===== src/rtl/seg7_pkg.sv =====
// Shared definitions for the 7-segment reader: segment patterns (gfedcba),
// FSM state encoding and the decoded-pattern result type.
package seg7_pkg;

    localparam logic [6:0] SEG_0     = 7'h3F;
    localparam logic [6:0] SEG_1     = 7'h06;
    localparam logic [6:0] SEG_2     = 7'h5B;
    localparam logic [6:0] SEG_3     = 7'h4F;
    localparam logic [6:0] SEG_4     = 7'h66;
    localparam logic [6:0] SEG_5     = 7'h6D;
    localparam logic [6:0] SEG_6     = 7'h7D;
    localparam logic [6:0] SEG_7     = 7'h07;
    localparam logic [6:0] SEG_8     = 7'h7F;
    localparam logic [6:0] SEG_9     = 7'h6F;
    localparam logic [6:0] SEG_A     = 7'h77;
    localparam logic [6:0] SEG_B     = 7'h7C;
    localparam logic [6:0] SEG_C     = 7'h39;
    localparam logic [6:0] SEG_D     = 7'h5E;
    localparam logic [6:0] SEG_E     = 7'h79;
    localparam logic [6:0] SEG_F     = 7'h71;
    localparam logic [6:0] SEG_BLANK = 7'h00;

    localparam logic [1:0] ST_IDLE   = 2'd0;
    localparam logic [1:0] ST_SETTLE = 2'd1;
    localparam logic [1:0] ST_LOCKED = 2'd2;

    typedef struct packed {
        logic [3:0] value;
        logic       is_valid;
        logic       is_blank;
        logic       is_invalid;
    } seg_dec_t;

endpackage


===== src/rtl/seg7_lut.sv =====
// Combinational segment-pattern to hex-digit decode; anything outside the
// table and not blank is reported invalid.
module seg7_lut
    import seg7_pkg::*;
(
    input  logic [6:0] pattern,
    output seg_dec_t   result
);

    // Pattern table lookup
    always_comb begin
        result.value      = 4'h0;
        result.is_valid   = 1'b1;
        result.is_blank   = 1'b0;
        result.is_invalid = 1'b0;
        case (pattern)
            SEG_0: result.value = 4'h0;
            SEG_1: result.value = 4'h1;
            SEG_2: result.value = 4'h2;
            SEG_3: result.value = 4'h3;
            SEG_4: result.value = 4'h4;
            SEG_5: result.value = 4'h5;
            SEG_6: result.value = 4'h6;
            SEG_7: result.value = 4'h7;
            SEG_8: result.value = 4'h8;
            SEG_9: result.value = 4'h9;
            SEG_A: result.value = 4'hA;
            SEG_B: result.value = 4'hB;
            SEG_C: result.value = 4'hC;
            SEG_D: result.value = 4'hD;
            SEG_E: result.value = 4'hE;
            SEG_F: result.value = 4'hF;
            SEG_BLANK: begin
                result.is_valid = 1'b0;
                result.is_blank = 1'b1;
            end
            default: begin
                result.is_valid   = 1'b0;
                result.is_invalid = 1'b1;
            end
        endcase
    end

endmodule


===== src/rtl/seg7_reader.sv =====
// Samples segment lines, qualifies patterns over a stability window and
// decodes them. Optional sequence checker enabled by SEG_SEQ_CHECK_EN.
module seg7_reader
    import seg7_pkg::*;
#(
    parameter int STABLE_CYCLES = 4,
    parameter int CNT_W         = 8
) (
    input  logic             clk,
    input  logic             rst,
    input  logic [6:0]       seg_in,
    output logic [3:0]       digit,
    output logic             digit_valid,
    output logic             digit_stb,
    output logic             blank,
    output logic             invalid,
    output logic [CNT_W-1:0] change_cnt,
    output logic             seq_err
);

    localparam int STAB_W = $clog2(STABLE_CYCLES + 1);

    logic [6:0]        s_reg;
    logic [6:0]        cand;
    logic [6:0]        acc;
    logic [STAB_W-1:0] stab;
    logic [1:0]        state;
    logic              have_acc;
    logic              window_done;
    logic              accept;
    seg_dec_t          cand_dec;

    seg7_lut u_lut (
        .pattern (cand),
        .result  (cand_dec)
    );

    // Window closes on the edge where the count would reach STABLE_CYCLES,
    // giving STABLE_CYCLES+1 edges from seg_in change to strobe.
    always_comb begin
        window_done = (state == ST_SETTLE) && (s_reg == cand) &&
                      (stab == STAB_W'(STABLE_CYCLES - 1));
        accept      = window_done && (!have_acc || (cand != acc));
    end

    // Input sample, stability filter and state machine
    always_ff @(posedge clk) begin
        if (rst) begin
            s_reg <= 7'h00;
            cand  <= 7'h00;
            stab  <= '0;
            state <= ST_IDLE;
        end else begin
            s_reg <= seg_in;
            if (s_reg != cand) begin
                cand  <= s_reg;
                stab  <= STAB_W'(1);
                state <= ST_SETTLE;
            end else if (state == ST_SETTLE) begin
                stab <= stab + STAB_W'(1);
                if (window_done) begin
                    state <= ST_LOCKED;
                end else begin
                    state <= ST_SETTLE;
                end
            end else begin
                state <= state;
            end
        end
    end

    // Accepted pattern and decoded outputs
    always_ff @(posedge clk) begin
        if (rst) begin
            acc         <= 7'h00;
            have_acc    <= 1'b0;
            digit       <= 4'h0;
            digit_valid <= 1'b0;
            digit_stb   <= 1'b0;
            blank       <= 1'b0;
            invalid     <= 1'b0;
            change_cnt  <= '0;
        end else begin
            digit_stb <= 1'b0;
            if (accept) begin
                acc         <= cand;
                have_acc    <= 1'b1;
                digit_valid <= cand_dec.is_valid;
                blank       <= cand_dec.is_blank;
                invalid     <= cand_dec.is_invalid;
                if (cand_dec.is_valid) begin
                    digit      <= cand_dec.value;
                    digit_stb  <= 1'b1;
                    change_cnt <= change_cnt + CNT_W'(1);
                end else begin
                    digit <= digit;
                end
            end else begin
                acc <= acc;
            end
        end
    end

`ifdef SEG_SEQ_CHECK_EN
    logic [3:0] ref_digit;
    logic       have_ref;
    logic [3:0] next_exp;

    always_comb begin
        next_exp = (ref_digit >= 4'd9) ? 4'd0 : (ref_digit + 4'd1);
    end

    // Valid digits must count 0..9 in order; blank/invalid leave the reference alone
    always_ff @(posedge clk) begin
        if (rst) begin
            ref_digit <= 4'h0;
            have_ref  <= 1'b0;
            seq_err   <= 1'b0;
        end else if (accept && cand_dec.is_valid) begin
            ref_digit <= cand_dec.value;
            have_ref  <= 1'b1;
            if (have_ref && ((cand_dec.value > 4'd9) || (cand_dec.value != next_exp))) begin
                seq_err <= 1'b1;
            end else begin
                seq_err <= seq_err;
            end
        end else begin
            seq_err <= seq_err;
        end
    end
`else
    assign seq_err = 1'b0;
`endif

endmodule


===== config.mk =====
export PLATFORM = ihp-sg13g2
export DESIGN_NAME = seg7_reader
export DESIGN_NICKNAME = d
export VERILOG_FILES = /design/src/rtl/seg7_pkg.sv /design/src/rtl/seg7_lut.sv /design/src/rtl/seg7_reader.sv
export SDC_FILE = /design/constraint.sdc
export NUM_CORES = 1
export LEC_CHECK = 0
export BUFFER_PORTS_ARGS = -buffer_cell sg13g2_buf_4
export CAP_MARGIN = 40
export CORE_MARGIN = 30
export CORE_UTILIZATION = 30
export CTS_CLUSTER_SIZE = 8
export DETAILED_ROUTE_END_ITERATION = 6
export PLACE_DENSITY = 0.49
export RECOVER_POWER = 50
export SYNTH_ARGS = -nofsm -noshare
export SYNTH_HDL_FRONTEND = slang
export SYNTH_SLANG_ARGS = --single-unit

===== constraint.sdc =====
create_clock -name clk -period 1.4 [get_ports clk]
set_input_delay 0.14 -clock clk [delete_from_list [all_inputs] [get_ports clk]]
set_output_delay 0.14 -clock clk [all_outputs]
set_load 0.01 [all_outputs]

Word level (Yosys, flattened, before mapping). Cells that the tools add are included.

Mux-type cells: 10. Eq/ne operators: 21. $add $sub $neg: 2. Reductions and logical operators: 12. Bitwise gates (word level): 1.

Operators with widths (number): $eq A7 B7 Y1 const B (12); $pmux W4 S15 (1); $reduce_or A17 Y1 (1); $reduce_or A16 Y1 (1); $eq A7 B3 Y1 const B (2); $eq A7 B6 Y1 const B (2); $ne A7 B7 Y1 (2); $add A8 B1 Y8 const B (1); $mux W1 (8); $eq A7 B7 Y1 (1); $logic_not A7 Y1 (1); $reduce_or A2 Y1 (2); $add A3 B1 Y3 const B (1); $eq A3 B2 Y1 const B (1); $logic_and A1 B1 Y1 (3); $eq A2 B1 Y1 const B (1); $mux W2 (1); $reduce_and A2 Y1 (1); $reduce_bool A2 Y1 (1); $logic_not A1 Y1 (1); $logic_or A1 B1 Y1 (1); $not A1 Y1 (1).

Output and inout bits: 17. Bits in registers: 43. Input port bits: 9. Word-level logic and storage cells: 60.

Longest topological paths before layout. Gate-level depths: netlist of the first run.

Depth in word-level cells: 6. Gate-level depth with buffers: 10. Depth with buffers taken out: 6.

Modules after synthesis. A second synthesis of the first run with hierarchy kept.

Cells, all modules: 257. Area total of the unflattened synthesis: 4468.8 µm².

Modules (own cells, without submodules): seg7_reader (cells an instance 192, seq. area each 2106.5 µm², instances 1, area an instance 3761.3 µm²); seg7_lut (cells an instance 65, seq. area each 0.0 µm², instances 1, area an instance 707.6 µm²).

Worst setup path before layout of the first run. No wires, ideal clock.

Path type: register to register. Start: reg cand[5]. End: reg change_cnt[4]. Library setup time: 0.122 ns. Path slack: 0.092 ns. Path buffers: 3. Required time: 1.278 ns. Arrival time: 1.186 ns. Cell stages (with the launch flop): 10. Period minus slack after synthesis: 1.308 ns. Cells stage by stage: dfrbpq_1 > buf_8 > xor2_1 > nor4_2 > nand3b_1 > buf_4 > or2_1 > buf_8 > nor4_2 > mux2_1.

Longest elaborated chain between the ends: 5. Elaborated cells on any way between the ends: 25. Classes of those cells: eq/ne: 18; mux: 1; reduce/logical: 6.

Ends and longest elaborated chain: start: declaration (RTL line seg7_reader.sv:24) `logic [6:0] cand;`; start signal: assignment (RTL line seg7_reader.sv:56) `cand <= s_reg;`; branches (longest 4 deep; another with $reduce_or A16 Y1); $reduce_and A2 Y1 (no line) (*); end signal: assignment (RTL line seg7_reader.sv:94) `change_cnt <= change_cnt + CNT_W'(1);`; end: declaration (RTL line seg7_reader.sv:17) `output logic [CNT_W-1:0] change_cnt,`.

Every way passes the cells marked *. A chain may end at the register's enable or synchronous reset.

Final worst setup path of the first run.
Start: reg cand[4]. End: reg change_cnt[4].

Same word-level chain as after synthesis.

==> impl_metrics.tcl, run 1 <==
set metrics [dict create \
    outcome "complete, no violations" \
    antenna_found_initial 0 \
    worstPathRequired_ns 1.52 \
    drv_fanout 0 \
    core_area_um2 14750 \
    area_delta_synth_final_pct 31.52 \
    ys_dominant_reg_cell "dfrbpq_1" \
    vdd_drop_max_v 0.006391 \
    yosysSeqAreaShare_pct 46.85 \
    clock.fmax_ghz 0.7223 \
    drv_cap 0 \
    clk_pin_slew_ns 0.05 \
    place_ws_ns -0.02675 \
    grt_max_degree 9 \
    critPathSlowestCell "dfrbpq_2" \
    tightest_slew_ns 0.2233 \
    cts_max_level 3 \
    avgViaCountPerCell 5.072 \
    fin_skew_ns 0.007653 \
    setup_viol 0 \
    cts.sinks 43 \
    wl_per_cell_um 20.37 \
    hold_violations 0 \
    critPathMaxFanout 8 \
    drt_pre_antenna_iters 4 \
    ant_nets 0 \
    crit_chain "buf_4 > or2_1 > nor4_2 > o21ai_1 > and4_2 > buf_1 > nor4_2 > mux2_1" \
    overflow 0 \
    path_class "reg -> reg" \
    multi_input_area_um2 2156 \
    tap_cells 0 \
    vias 2110 \
    dieArea_um2 33280 \
    hold_buffers 0 \
    fin_util_pct 40.10 \
    regArea_um2 2121 \
    start_kind "register" \
    wl_um 8472 \
    fin_ws_ns 0.01545 \
    post_dp_cell_area_um2 5469 \
    grt_pass1_vias 2203 \
    nets 422 \
    cp.arrival_ns 1.51 \
    avgSynthCellArea_um2 16.35 \
    rsz0062_at_grt "yes" \
    ys_seq_elements 43 \
    gp_congestion 0.4866 \
    core.rowCount 32 \
    largest_reg_flops 8 \
    clk_latency_ns 0.23 \
    p_per_area_nw_per_um2 406.4 \
    yosys_warnings 1 \
    clk_path_buf_depth 2 \
    die_w_um 182.4 \
    period_share_pct 98.90 \
    crit_path_frequent_cell "nor4_2" \
    largest_register "change_cnt" \
    end_kind "register" \
    setup_tns_ns 0 \
    antenna_cells 0 \
    fillers 980 \
    portBuffers 24 \
    crit_family "simple AND/OR/NAND/NOR gates" \
    grt_pass1_wl_um 13280 \
    grt_util_all_layers_pct 3.448 \
    initial_utilization_pct 30.49 \
    ys_types 35 \
    drive_above_1_share_pct 20.43 \
    io-pin-count 26 \
    fin_crit_ns 1.385 \
    hold_path_class "in -> reg" \
    syn_inst 275 \
    synth.cell_area_um2 4496 \
    cts_buffers 9 \
    tritoncts "built" \
    relSlewSlack_pct 91.09 \
    slowest_delay_ns 0.21 \
    root_buffer "buf_4" \
    power_leakage_nw 571.1 \
    finalInstanceArea_um2 5913 \
    drtIter0Drc 108 \
    drc 0 \
    slew_violations 0 \
    place_hpwl_um 6550 \
    critPathBufInv 2 \
    fp.dieH_um 182.4 \
]
worst paths after layout:
kind / start / endpoint / slack [ns] / cells past startpoint
worst min register to register: s_reg[5] / cand[5] / 0.28 / 1
worst min-delay path: seg_in[6] / s_reg[6] / 0.05 / 2
worst max register to register: cand[4] / change_cnt[4] / 0.02 / 8
worst max-delay path: cand[4] / change_cnt[4] / 0.02 / 8
metrics by stage:
| step | total power, W | cells | hold slack [ns] |
|---|---|---|---|
| 2_1_floorplan | 0.001812 | 317 | 0.2301 |
| 3_3_place_gp | 0.001864 | 390 | 0.2747 |
| 3_5_place_dp | 0.001864 | 390 | 0.2775 |
| 4_1_cts | 0.002411 | 404 | 0.03232 |
| 5_1_grt | 0.002492 | 416 | 0.01620 |
| 6_report | 0.002403 | 416 | 0.04983 |
final cells by class:
| type | count | share of cell area (%) |
|---|---|---|
| Tie cell | 44 | 5.400 |
| Clock buffer | 9 | 2.209 |
| Multi-Input combinational cell | 199 | 36.45 |
| Timing Repair Buffer | 105 | 18.56 |
| Clock inverter | 5 | 0.4603 |
| Sequential cell | 43 | 35.87 |
| Inverter | 11 | 1.043 |
synth_stat cells, types with 2 or more instances:
master / number / area (µm²)
a21oi_1: 22 / 199.6
a221oi_1: 2 / 29.03
and2_1: 6 / 54.43
buf_1: 8 / 58.06
buf_2: 4 / 36.29
buf_4: 2 / 29.03
buf_8: 6 / 141.5
dfrbpq_1: 43 / 2107
inv_1: 11 / 59.88
mux2_1: 7 / 127.0
nand2_1: 22 / 159.7
nand2b_1: 8 / 72.58
nand3_1: 8 / 72.58
nand3b_1: 8 / 101.6
nand4_1: 4 / 43.55
nor2_1: 18 / 130.6
nor2b_1: 25 / 226.8
nor3_1: 13 / 117.9
nor3_2: 3 / 48.99
nor4_1: 4 / 43.55
nor4_2: 3 / 65.32
o21ai_1: 17 / 154.2
or2_1: 3 / 27.22
xnor2_1: 11 / 159.7
xor2_1: 7 / 101.6
layer usage:
layer	vias to the layer above	routed length, µm	track usage [%]
Metal3	42	3657	5.780
Metal5	-	0	0
Metal1	1196	-	-
Metal4	0	296	0.06620
Metal2	872	4518	8.209
worst reg2reg max path: stages, from the launching register on:
cell and delay (ns):
dfrbpq_2 0.21, buf_4 0.10, or2_1 0.15, nor4_2 0.14
o21ai_1 0.12, and4_2 0.15, buf_1 0.09, nor4_2 0.14
mux2_1 0.18
kinds of logic after synthesis:
family | share of synthesized area (%)
simple gates | 27.72
mux | 3.269
xor+xnor | 5.811
buf+inv | 7.224
flops | 46.85
compound gates | 8.797
other cells | 0.3228
report_power, final:
part / total [W] / switching [W] / internal [W]
Combinational: 0.000172 / 0.0000877 / 0.0000844
Sequential: 0.00169 / 0.0000101 / 0.00168
Clock: 0.000540 / 0.000292 / 0.000247
Total: 0.00240 / 0.000390 / 0.00201
timing repair:
action                                  in CTS  in global routing
cloned                                       0                  0
endpoints found under the setup margin      17                 21
pin swaps                                    4                 22
setup buffers                                0                 13
resized for setup                            7                 40
placed cells by master (no fill, tap or decap), types with 2 or more instances in the layout:
cell type  count
a21oi_2        5
buf_1         63
inv_1         15
nor2_2         2
dfrbpq_2       8
nand3b_1       8
buf_2         11
a21oi_1       17
nand2b_1       8
tiehi         43
nand2_1       21
buf_4         30
nor2b_1       25
nor4_2         6
nor3_1         8
and2_1         6
buf_8         10
nor2_1        17
mux2_1         7
o21ai_1       17
or2_1          2
xor2_1         7
nand4_1        4
nand3_1        8
nor3_2         8
dfrbpq_1      35
a221oi_1       2
xnor2_1       11
No activity file was read; power rests on OpenSTA's default activity.
==> run 2, diff against run 1 <==
- PLACE_DENSITY: 0.49 -> not set
- PLACE_DENSITY_LB_ADDON: not set -> 0.3
==> run 2 against run 1 <==
The run now ends with setup timing unresolved. Power down 1.2%. Combinational power fell by 5%. Global-route usage is 0.15 points lower. Setup slack lost 0.019 ns. Clock-buffer cell count unchanged. Final cell count down 1.9%. Worst hold slack improved by 0.010 ns. First-iteration DRC count shrank 46%. Routed wire length down 6.1%. Sequential power about the same.
==> impl_metrics.tcl, run 2 (synthesis results as in run 1) <==
set metrics [dict create \
    outcome "finished, violations left" \
    violations "setup timing" \
    p_per_area_nw_per_um2 406.7 \
    drive_above_1_share_pct 17.65 \
    avgViaCountPerCell 5.157 \
    clockPowerShare_pct 21.9 \
    setup_tns_ns -0.003507 \
    period_share_pct 100.3 \
    cts_buffers 9 \
    antenna_cells 0 \
    clock.fmax_ghz 0.7125 \
    clk_latency_ns 0.22 \
    layout_commonest_cell "buf_1" \
    post_dp_cell_area_um2 5421 \
    area_delta_synth_final_pct 29.82 \
    ant_nets 0 \
    netSwitchingFraction_pct 15.42 \
    worstPathRequired_ns 1.51 \
    clk_path_buf_depth 2 \
    portBuffers 24 \
    grt_max_degree 9 \
    overflow 0 \
    dieArea_um2 33280 \
    tap_cells 0 \
    end_kind "register" \
    tritoncts "built" \
    fin_crit_ns 1.404 \
    relSlewSlack_pct 92.66 \
    grt_util_all_layers_pct 3.300 \
    p_sw_w 0.0003661 \
    die_w_um 182.4 \
    initial_utilization_pct 30.49 \
    rsz0062_at_grt "yes" \
    cts.sinks 43 \
    grt_pass1_vias 2127 \
    antenna_found_initial 0 \
    worstHoldPathCells 2 \
    core.rowCount 32 \
    combPwrFrac_pct 6.9 \
    start_kind "register" \
    hold_violations 0 \
    layout_common_cells "56 x buf_1, 43 x tiehi, 37 x dfrbpq_1" \
    r2r_cells 9 \
    largest_reg_flops 8 \
    drv_cap 0 \
    hold_slack_ns 0.06013 \
    place_hpwl_um 6317 \
    vias 2104 \
    fin_skew_ns 0.003368 \
    setup_viol 1 \
    power_leakage_nw 582.2 \
    tightest_slew_ns 0.1839 \
    drc 0 \
    finalInstanceArea_um2 5837 \
    root_buffer "buf_4" \
    wl_um 7958 \
    internal-power_w 0.002007 \
    cp.arrival_ns 1.52 \
    io-pin-count 26 \
    core_area_um2 14750 \
    drtIter0Drc 58 \
    path_class "reg -> reg" \
    fin_ws_ns -0.003507 \
    drt_pre_antenna_iters 4 \
    wl_per_cell_um 19.50 \
    grt_pass1_wl_um 12590 \
    hold_path_class "in -> reg" \
    nets 414 \
    largest_register "change_cnt" \
    critPathMaxFanout 7 \
    vdd_drop_max_v 0.004041 \
    cts_max_level 3 \
    drv_fanout 0 \
    slew_violations 0 \
    fp.dieH_um 182.4 \
    gp_congestion 0.5065 \
    clk_pin_slew_ns 0.04 \
    seqPwrFrac_pct 71.2 \
]
run 2: power by group through the flow:
stage / combinational [W] / sequential [W] / clock, W
2_1_floorplan: 0.000106 / 0.00171 / 0
3_3_place_gp: 0.000146 / 0.00171 / 0
3_5_place_dp: 0.000147 / 0.00171 / 0
4_1_cts: 0.000149 / 0.00169 / 0.000553
5_1_grt: 0.000180 / 0.00169 / 0.000600
6_report: 0.000163 / 0.00169 / 0.000520
run 2: metal layers:
metal / GRT usage [%] / part of all wire [%] / routed length, µm / up-vias
Metal2: 7.613 / 52 / 4142 / 899
Metal4: 0 / 2.3 / 181 / 0
Metal5: 0 / 0 / 0 / -
Metal3: 5.769 / 46 / 3635 / 25
Metal1: - / - / - / 1180
run 2: critical path, stage by stage (launching register included):
cell      delay [ns]
dfrbpq_2        0.24
buf_8           0.10
nand3b_1        0.12
buf_1           0.10
nor2b_1         0.06
o21ai_1         0.07
and4_2          0.17
buf_1           0.09
nor4_2          0.15
mux2_1          0.18
run 2: layout make-up:
class	instances	area, µm²
Inverter	11	59.88
Multi-Input combinational cell	199	2119
Fill cell	943	8911
Clock inverter	5	27.22
Tie cell	44	319.3
Clock buffer	9	130.6
Timing Repair Buffer	97	1063
Sequential cell	43	2117
run 2: path summary, 6_finish.rpt:
check	startpoint	end	slack, ns
worst max-delay path	cand[4]	change_cnt[4]	-0.004
worst min-delay path	seg_in[2]	s_reg[2]	0.06
worst max register to register	cand[4]	change_cnt[4]	-0.004
worst min register to register	s_reg[5]	cand[5]	0.28
run 2: repair_timing:
action,4_1_cts,5_1_grt
resized for setup,8,23
hold buffers,0,0
setup buffers,0,10
endpoints found under the setup margin,14,21
pin swaps,2,14
run 2: metrics by stage:
stage / utilization (%) / instances / power (W) / worst slack (ns)
after floorplan: - / 317 / 0.001812 / 0.09192
after global placement: 36.76 / 384 / 0.001855 / -0.03713
after detailed placement: 36.76 / 384 / 0.001856 / -0.03509
after CTS: 38.08 / 398 / 0.002390 / 0.001597
after global routing: 39.58 / 408 / 0.002470 / -0.08927
final: 39.58 / 408 / 0.002374 / -0.003507
==> run 3, diff against run 2 <==
- ABC_AREA: not set -> 1
- GPL_TIMING_DRIVEN: not set -> 0
- HOLD_SLACK_MARGIN: not set -> 0.08
==> run 3 against run 2 <==
The flow now finishes without violations. Critical path depth increased by 4. Power grew 0.18%. Critical endpoint is now change_cnt[5]. Utilization rose by 0.27 points. First-iteration DRC count is 31% higher. Clock skew grew 0.00079 ns. Clock-buffer cell count stayed put. Routed wire length down 0.29%. Worst hold slack better by 0.092 ns. Setup slack gained 0.051 ns. Flip-flop and latch count unchanged. Sequential share of layout area is 1.3 points higher.
==> impl_metrics.tcl, run 3 <==
set metrics [dict create \
    combPwrFrac_pct 6.6 \
    layout_common_cells "68 x nand2_1, 43 x tiehi, 38 x buf_1, 38 x dfrbpq_1, 29 x inv_1" \
    cts.sinks 43 \
    wl_per_cell_um 18.85 \
    initial_utilization_pct 31.00 \
    io-pin-count 26 \
    synth_common_cells "72 x nand2_1, 43 x dfrbpq_1, 34 x nor2_1" \
    hold_violations 0 \
    period_share_pct 96.61 \
    post_dp_cell_area_um2 5095 \
    vdd_drop_max_v 0.007243 \
    core.rowCount 31 \
    overflow 0 \
    tightest_slew_ns 0.2032 \
    setup_viol 0 \
    synth.cell_area_um2 4376 \
    nets 427 \
    synth_top_area_cell "dfrbpq_1" \
    power_leakage_nw 556.1 \
    avgSynthCellArea_um2 14.30 \
    fillers 892 \
    clock.fmax_ghz 0.7393 \
    dieArea_um2 32680 \
    fin_crit_ns 1.353 \
    critPathSlowestCell "dfrbpq_1" \
    ant_nets 0 \
    yosys.area_share.simple_pct 32.42 \
    yosys-top-cells-area "dfrbpq_1 48%, nand2_1 12%, nor2_1 5.6%" \
    relSlewSlack_pct 91.90 \
    drv_cap 0 \
    core_area_um2 14120 \
    vias 2087 \
    clk_pin_slew_ns 0.05 \
    seqPwrFrac_pct 71.1 \
    start_kind "register" \
    synth_comb_area_leader "simple AND/OR/NAND/NOR gates" \
    wl_um 7935 \
    ys_seq_elements 43 \
    ys_types 25 \
    clk_latency_ns 0.23 \
    grt_pass1_wl_um 12670 \
    outcome "complete, no violations" \
    yosysSeqAreaShare_pct 48.13 \
    cts_max_level 3 \
    end_kind "register" \
    grt_max_degree 9 \
    synthXorXnorAreaFrac_pct 5.970 \
    rsz0062_at_grt "yes" \
    drv_fanout 0 \
    syn_inst 306 \
    crit_path_frequent_cell "buf_8" \
    fp.dieH_um 180.8 \
    root_buffer "buf_4" \
    layout.cells.non_filler 421 \
    tritoncts "built" \
    fin_skew_ns 0.004156 \
    avgViaCountPerCell 4.957 \
    critPathMaxFanout 8 \
    worstPathRequired_ns 1.51 \
    cp.arrival_ns 1.46 \
    die_w_um 180.8 \
    antenna_found_initial 0 \
    drtIter0Drc 76 \
    portBuffers 24 \
    ys_dominant_reg_cell "dfrbpq_1" \
    area_delta_synth_final_pct 28.57 \
    internal-power_w 0.002007 \
    p_sw_w 0.0003703 \
    synth_compound_area_share_pct 6.219 \
    p_per_area_nw_per_um2 422.6 \
    place_hpwl_um 6084 \
    post-synth-top-count-cell "nand2_1" \
    drive_above_1_share_pct 14.96 \
    layout_commonest_cell "nand2_1" \
    path_class "reg -> reg" \
    hold_path_class "in -> reg" \
    largest_register "change_cnt" \
    netSwitchingFraction_pct 15.57 \
    synth.top_cell.area_share_pct 48.13 \
    antenna_cells 0 \
    yosys_warnings 1 \
    cts_buffers 9 \
    gp_congestion 0.4842 \
    finalInstanceArea_um2 5626 \
    dp.cells 381 \
    crit_chain "buf_8 > buf_16 > xnor2_1 > nand2_1 > nor2_1 > nand2_1 > nor2_2 > nand2_2 > buf_8 > nor2_2 > buf_8 > a21oi_1 > nor2_1" \
    drc 0 \
    tap_cells 0 \
    largest_reg_flops 8 \
    clockPowerShare_pct 22.2 \
    grt_util_all_layers_pct 3.338 \
    muxShareOfSynthArea_pct 0 \
    grt_pass1_vias 2130 \
    slowest_delay_ns 0.19 \
    drt_pre_antenna_iters 4 \
    clk_path_buf_depth 2 \
    slew_violations 0 \
]
==> run 3: worst max-delay path: cells and delay by family (launching register included) <==
kind            cells  cell delay (ns)
compound gates      1             0.06
flops               1             0.19
simple gates        7             0.53
xor+xnor            1             0.08
buf+inv             4             0.36
==> run 3: timing repair <==
item,CTS,global route
pin swaps,8,13
setup endpoints to repair,22,22
gates cloned,0,0
gates resized for setup,18,23
hold buffers,7,0
hold endpoints to repair,7,0
setup buffers,6,14
==> run 3: cell families after synthesis <==
group | after synthesis
simple gates | 175
flops | 43
buf+inv | 38
compound gates | 30
xor+xnor | 18
other cells | 2
==> run 3: per-layer routing <==
| layer | GRT usage, % | routed length, µm | vias to the layer above |
|---|---|---|---|
| Metal1 | - | - | 1176 |
| Metal2 | 8.107 | 4442 | 894 |
| Metal3 | 5.516 | 3386 | 17 |
| Metal4 | 0 | 106 | 0 |
| Metal5 | 0 | 0 | - |
==> run 3: path summary, 6_finish.rpt <==
check                              start       endpoint  slack, ns  cells after the start
worst min-delay path                 rst        stab[0]       0.15                      3
worst max-delay path             cand[6]  change_cnt[5]       0.05                     13
worst min register to register  s_reg[1]        cand[1]       0.28                      1
worst max register to register   cand[6]  change_cnt[5]       0.05                     13
==> run 3: power groups by stage <==
stage / sequential, W / combinational, W / clock (W)
3_3_place_gp: 0.00171 / 0.000124 / 0
6_report: 0.00169 / 0.000157 / 0.000529
4_1_cts: 0.00169 / 0.000148 / 0.000559
2_1_floorplan: 0.00171 / 0.0000968 / 0
5_1_grt: 0.00169 / 0.000175 / 0.000606
3_5_place_dp: 0.00171 / 0.000131 / 0
==> run 3: through the flow <==
| step | setup WS (ns) | power [W] | util (%) | hold slack [ns] | setup TNS [ns] |
|---|---|---|---|---|---|
| after floorplan | 0.2679 | 0.001805 | - | 0.2301 | 0 |
| after global placement | 0.01521 | 0.001834 | 35.63 | 0.2743 | 0 |
| after detailed placement | -0.2990 | 0.001841 | 36.09 | 0.2759 | -4.833 |
| after CTS | 0.01705 | 0.002395 | 39.02 | 0.1436 | 0 |
| after global routing | -0.03769 | 0.002471 | 39.85 | 0.1453 | -0.3632 |
| final | 0.04742 | 0.002378 | 39.85 | 0.1517 | 0 |
==> run 3: layout make-up <==
| cell class | count | area, µm² | share of cell area [%] |
|---|---|---|---|
| buffer | 10 | 125.2 | 2.225 |
| clock buffer | 9 | 130.6 | 2.322 |
| clock inverter | 5 | 27.22 | 0.4837 |
| inverter | 27 | 156.0 | 2.773 |
| multi-input combinational | 223 | 2032 | 36.12 |
| sequential | 43 | 2116 | 37.60 |
| tie | 44 | 319.3 | 5.676 |
| timing repair buffer | 60 | 720.3 | 12.80 |
